`src/rtl/pkg_filtros.sv`:
```
// rtl/pkg_filtros.sv - shared constants and state encoding for the filter pipeline
// Purpose: row geometry constants and the window-generator state type, also
//          used by the downstream comparator stages.
// Ports:   none (package).
package pkg_filtros;

  localparam int ANCHO_FILA     = 64;
  localparam int ANCHO_PIXEL    = 8;
  localparam int NUM_FILAS      = 5;
  localparam int NUM_POSICIONES = 4;

  typedef enum logic {
    CARGA   = 1'b0,
    BARRIDO = 1'b1
  } estado_t;

endpackage

```
`src/rtl/banco_filas.sv`:
```
// rtl/banco_filas.sv - five-row sliding shift register
// Purpose: holds the last five accepted rows; a load shifts every row up by
//          one and places the new row at the bottom.
// Ports:   clk, reset_n (sync, active-low), carga (shift enable),
//          dato (new row), fila_1 (oldest) .. fila_5 (newest).
module banco_filas
  import pkg_filtros::*;
(
  input  logic                  clk,
  input  logic                  reset_n,
  input  logic                  carga,
  input  logic [ANCHO_FILA-1:0] dato,
  output logic [ANCHO_FILA-1:0] fila_1,
  output logic [ANCHO_FILA-1:0] fila_2,
  output logic [ANCHO_FILA-1:0] fila_3,
  output logic [ANCHO_FILA-1:0] fila_4,
  output logic [ANCHO_FILA-1:0] fila_5
);

  always_ff @(posedge clk) begin
    if (!reset_n) begin
      fila_1 <= '0;
      fila_2 <= '0;
      fila_3 <= '0;
      fila_4 <= '0;
      fila_5 <= '0;
    end else if (carga) begin
      fila_1 <= fila_2;
      fila_2 <= fila_3;
      fila_3 <= fila_4;
      fila_4 <= fila_5;
      fila_5 <= dato;
    end
  end

endmodule

```
`src/rtl/generador_ventanas_filas.sv`:
```
// rtl/generador_ventanas_filas.sv - 5-row window generator with horizontal sweep
// Purpose: buffers the last five image rows and, once five are present, holds
//          them while sweeping seleccion 0..3 for the row-max comparator.
// Ports:   clk, reset_n (sync, active-low); datos_entrada/entrada_valida/
//          entrada_lista (row input handshake); fila_1..fila_5, seleccion,
//          ventana_valida, salida_lista (window output handshake);
//          fin_cuadro (one-cycle pulse after the last window of a frame).
module generador_ventanas_filas #(
  parameter int ALTO       = 480,
  parameter int ANCHO_FILA = 64
) (
  input  logic                  clk,
  input  logic                  reset_n,
  input  logic [ANCHO_FILA-1:0] datos_entrada,
  input  logic                  entrada_valida,
  output logic                  entrada_lista,
  output logic [ANCHO_FILA-1:0] fila_1,
  output logic [ANCHO_FILA-1:0] fila_2,
  output logic [ANCHO_FILA-1:0] fila_3,
  output logic [ANCHO_FILA-1:0] fila_4,
  output logic [ANCHO_FILA-1:0] fila_5,
  output logic [1:0]            seleccion,
  output logic                  ventana_valida,
  input  logic                  salida_lista,
  output logic                  fin_cuadro
);

  localparam int ANCHO_CONT = $clog2(ALTO);
  localparam logic [2:0] LLENO = 3'(pkg_filtros::NUM_FILAS);
  localparam logic [1:0] ULTIMA_POS = 2'(pkg_filtros::NUM_POSICIONES - 1);
  localparam logic [ANCHO_CONT-1:0] ULTIMA_FILA = ANCHO_CONT'(ALTO - 1);

  pkg_filtros::estado_t  estado;
  logic [2:0]            llenado;
  logic [ANCHO_CONT-1:0] contador_filas;
  // Remembers that the sweep in progress was triggered by the frame's last row.
  logic                  fin_pendiente;
  logic                  acepta;

  assign entrada_lista = (estado == pkg_filtros::CARGA);
  assign acepta        = entrada_valida && entrada_lista;

  banco_filas u_banco_filas (
    .clk     (clk),
    .reset_n (reset_n),
    .carga   (acepta),
    .dato    (datos_entrada),
    .fila_1  (fila_1),
    .fila_2  (fila_2),
    .fila_3  (fila_3),
    .fila_4  (fila_4),
    .fila_5  (fila_5)
  );

  always_ff @(posedge clk) begin
    if (!reset_n) begin
      estado         <= pkg_filtros::CARGA;
      llenado        <= 3'd0;
      contador_filas <= '0;
      seleccion      <= 2'd0;
      ventana_valida <= 1'b0;
      fin_cuadro     <= 1'b0;
      fin_pendiente  <= 1'b0;
    end else begin
      fin_cuadro <= 1'b0;
      case (estado)
        pkg_filtros::CARGA: begin
          if (acepta) begin
            contador_filas <= contador_filas + ANCHO_CONT'(1);
            if (llenado != LLENO) begin
              llenado <= llenado + 3'd1;
            end
            // This accept brings the buffer to five rows: start a sweep.
            if (llenado >= LLENO - 3'd1) begin
              estado         <= pkg_filtros::BARRIDO;
              ventana_valida <= 1'b1;
              seleccion      <= 2'd0;
              fin_pendiente  <= (contador_filas == ULTIMA_FILA);
            end
          end
        end
        pkg_filtros::BARRIDO: begin
          if (salida_lista) begin
            if (seleccion == ULTIMA_POS) begin
              seleccion      <= 2'd0;
              ventana_valida <= 1'b0;
              estado         <= pkg_filtros::CARGA;
              if (fin_pendiente) begin
                // Rows stay in the bank; llenado restarting keeps them unflagged.
                llenado        <= 3'd0;
                contador_filas <= '0;
                fin_cuadro     <= 1'b1;
                fin_pendiente  <= 1'b0;
              end
            end else begin
              seleccion <= seleccion + 2'd1;
            end
          end
        end
      endcase
    end
  end

endmodule

```
`config.mk`:
```
export PLATFORM = ihp-sg13g2
export DESIGN_NAME = generador_ventanas_filas
export DESIGN_NICKNAME = d
export VERILOG_FILES = /design/src/rtl/pkg_filtros.sv /design/src/rtl/banco_filas.sv /design/src/rtl/generador_ventanas_filas.sv
export SDC_FILE = /design/constraint.sdc
export NUM_CORES = 1
export LEC_CHECK = 0
export BUFFER_PORTS_ARGS = -buffer_cell sg13g2_buf_2
export CORE_MARGIN = 20
export CORE_UTILIZATION = 40
export CTS_CLUSTER_SIZE = 4
export DETAILED_ROUTE_END_ITERATION = 8
export GPL_ROUTABILITY_DRIVEN = 0
export SLEW_MARGIN = 10
export SYNTH_ARGS = -nofsm -noshare
export SYNTH_HDL_FRONTEND = slang
export SYNTH_SLANG_ARGS = --single-unit
```
`constraint.sdc`:
```
create_clock -name clk -period 2.6 [get_ports clk]
set_clock_uncertainty 0.2 [all_clocks]
set_input_delay 0.52 -clock clk [delete_from_list [all_inputs] [get_ports clk]]
set_output_delay 0.52 -clock clk [all_outputs]
set_load 0.01 [all_outputs]
```
==> impl_results.md <==
- Worst-Margin Slew: 0.530 ns
- Worst-path cell chain: buf_2, nor2b_1, buf_8, buf_1, buf_1, nand2_1, a21oi_1
- Gr ovfl total: 0
- DR WL/cell: 26.5 um
- Starting Density: 40.7%
- Cts hold-fix bufs: 0
- Largest net degree at the start of global routing: 17
- Seq cells post-synth: 338
- Hold Crit Start: datos_entrada[25]
- CP delay by family, top: buffers and inverters
- Power share of the combinational group: 3.1%
- Fill cells: 3,468
- Vias: 12,600
- Sw Share: 16.0%
- Syn Area/Cell: 17.7 um2
- Die width: 297 um
- Initial antenna violation count: 0
- CP max-delay cell: nor2b_1
- Maximum clock path buffer count: 3
- Ratio of cells with drive above 1 in the final layout: 21.8%
- Finished Layout Cells: 2,408
- Pins over their fanout limit: 1
- Leak pwr: 1990 nW
- Failing checks: fanout limit
- H-Tree Depth: 4
- Post-CTS Resized: 0
- Pre-CTS WS: 0.402 ns
- Post-DP HPWL: 49,900 um
- Peak Freq: 579 MHz
- Pint: 13.6 mW
- Most common cell after layout, fill and taps aside: nand2_1
- Final Hold Vio Count: 0
- Placed Area: 32,300 um2
- Netlist cell types: 28
- Drc violations: 0
- Crit. End Element: register
- Die Footprint: 88,400 um2
- R2R cell count: 6
- P per Cell Area: 433 nW/um2
- Max IR drop VDD: 0.0122 V
- CTS tree: done
- NetSw: 2.60 mW
- Clk Latency, worst-skew pair: 0.41 ns
- Port Buffers: 392
- Die Ht: 297 um
- CP bufs+invs: 4
- Initial DRC count: 538
- Reg2Reg Setup Slack: 0.88 ns
- Num rows: 67
- Commonest cells after routing, fill and taps aside: nand2_1, buf_2, dfrbpq_1, tiehi, a21oi_1
- Hold path depth: 3
- Final setup vio count: 0
- CTS clk-pin slew, worst paths: 0.02 ns
- Hold endpoint: u_banco_filas.fila_5[25]
- Synth Instances: 1,500
- Synthesized area: 26,500 um2
- CTS buffer count: 102
- Slew HR: 78.9%
- Tap Cells: 0
- Final worst path period share: 66.4%
- R2r startpoint: estado
- Gr usage total: 9.30%
- Reg power frac: 44.8%
- Final Max Tran Viols: 0
- YS warnings: 1
- Startpoint Class: primary input
- Global-route wire length before repair: 95,500 um
- Crit path max fanout: 8
- Nets: 2,466
- N_diodes: 0
- DP Cell Count: 2,294
- Hold WS: 0.0819 ns
- CTS Root Cell: buf_8
- Hold crit path type: primary input to register
- Fin crit period: 1.73 ns
- Clock Power Share: 52.1%
- Core area: 65,000 um2
- Sequential share of the synthesized area: 62.5%
- Final Instance Area: 37,500 um2
- Setup TNS: 0 ns
- Pwr Total: 16.2 mW
- Vias per cell: 5.21
- Area Growth Syn to Fin: 41.4%
- I/O pin count: 393
- Worst path required time: 2.68 ns
- Worst path most repeated cell: buf_1
- Fin worst setup slack: 0.873 ns
- Status: finished, violations left
- FF-to-FF End: u_banco_filas.fila_4[23]
- Initial DRT Pass Iterations: 5
- Max stage delay on crit path: 0.45 ns
- Vias in the first global route: 13,000
- Maximum capacitance violations: 0
- Critical path arrival: 1.81 ns
- Antenna Violating Nets Remaining: 0
- DRT Wirelength: 63,700 um
- Postcts setup bufs: 0
- RSZ-0062 raised after global routing: no
- Setup CP Type: primary input to register
- TritonCTS Sinks: 338
- Final Core Density: 57.6%
worst register-to-register path: cells and delay by family (launching register included):
family / cells / stage delay [ns]
compound gates: 1 / 0.08
buf+inv: 3 / 0.56
flops: 1 / 0.20
simple gates: 2 / 0.54
worst max-delay path by stage:
stage	startpoint	endpoint	slack (ns)	depth (start not counted)
6_report	entrada_valida	u_banco_filas.fila_4[23]	0.87	7
5_1_grt	estado	contador_filas[3]	0.68	5
4_1_cts	estado	u_banco_filas.fila_4[23]	0.82	6
3_5_place_dp	entrada_valida	u_banco_filas.fila_4[23]	0.40	7
3_3_place_gp	entrada_valida	u_banco_filas.fila_1[40]	0.44	7
2_1_floorplan	entrada_valida	contador_filas[7]	1.16	7
sequential cells by signal (all words and copies together) (netlist names), 2 cells and up:
name	cells
u_banco_filas.fila_3	64
u_banco_filas.fila_5	64
u_banco_filas.fila_4	64
seleccion	2
contador_filas	9
llenado	3
u_banco_filas.fila_1	64
u_banco_filas.fila_2	64
routing by layer:
metal	global-route usage [%]	part of all wire, %	wire length [um]
Metal2	23.3	54	34500
Metal3	14.6	43	27700
Metal4	0.188	2.4	1510
Metal5	0	0	0
synthesized netlist by cell type:
| master | n | area share [%] |
|---|---|---|
| a21o_1 | 2 | 0.096 |
| a21oi_1 | 335 | 11 |
| a21oi_2 | 1 | 0.055 |
| and2_1 | 2 | 0.068 |
| and3_1 | 1 | 0.048 |
| and4_1 | 3 | 0.16 |
| buf_1 | 37 | 1.0 |
| buf_16 | 1 | 0.17 |
| buf_2 | 40 | 1.4 |
| buf_4 | 4 | 0.22 |
| buf_8 | 36 | 3.2 |
| dfrbpq_1 | 338 | 62 |
| inv_1 | 6 | 0.12 |
| inv_2 | 1 | 0.027 |
| nand2_1 | 648 | 18 |
| nand2b_1 | 1 | 0.034 |
| nand3_1 | 7 | 0.24 |
| nand3b_1 | 2 | 0.096 |
| nand4_1 | 4 | 0.16 |
| nor2_1 | 6 | 0.16 |
| nor2b_1 | 1 | 0.034 |
| nor3_1 | 2 | 0.068 |
| nor4_2 | 1 | 0.082 |
| o21ai_1 | 12 | 0.41 |
| or3_1 | 6 | 0.29 |
| or4_1 | 1 | 0.055 |
| tiehi | 1 | 0.027 |
| xnor2_1 | 1 | 0.055 |
kinds of logic after synthesis:
group	count (synthesis)	share of synthesized area, %
AO/OA/AOI/OAI	350	12.0
AND/OR/NAND/NOR	685	19.3
buffers and inverters	125	6.13
other	1	0.0274
XOR/XNOR	1	0.0548
flip-flops	338	62.5
power groups by stage:
stage,combinational (mW),sequential (mW),clock [mW]
floorplan,0.302,7.30,0
global placement,0.493,7.30,0
detailed placement,0.498,7.30,0
CTS,0.502,7.26,8.51
global route,0.568,7.26,8.75
finish,0.506,7.26,8.45
cell type report:
class                           count  area (um2)  share of cell area, %
Clock buffer                      113        5100                   13.6
Tie cell                          338        2450                   6.55
Timing Repair Buffer              575        4990                   13.3
Multi-Input combinational cell   1036        8300                   22.2
Clock inverter                      1        7.26                 0.0194
Inverter                            7        39.9                  0.107
Sequential cell                   338       16600                   44.2
(Power assumes the default switching activity.)
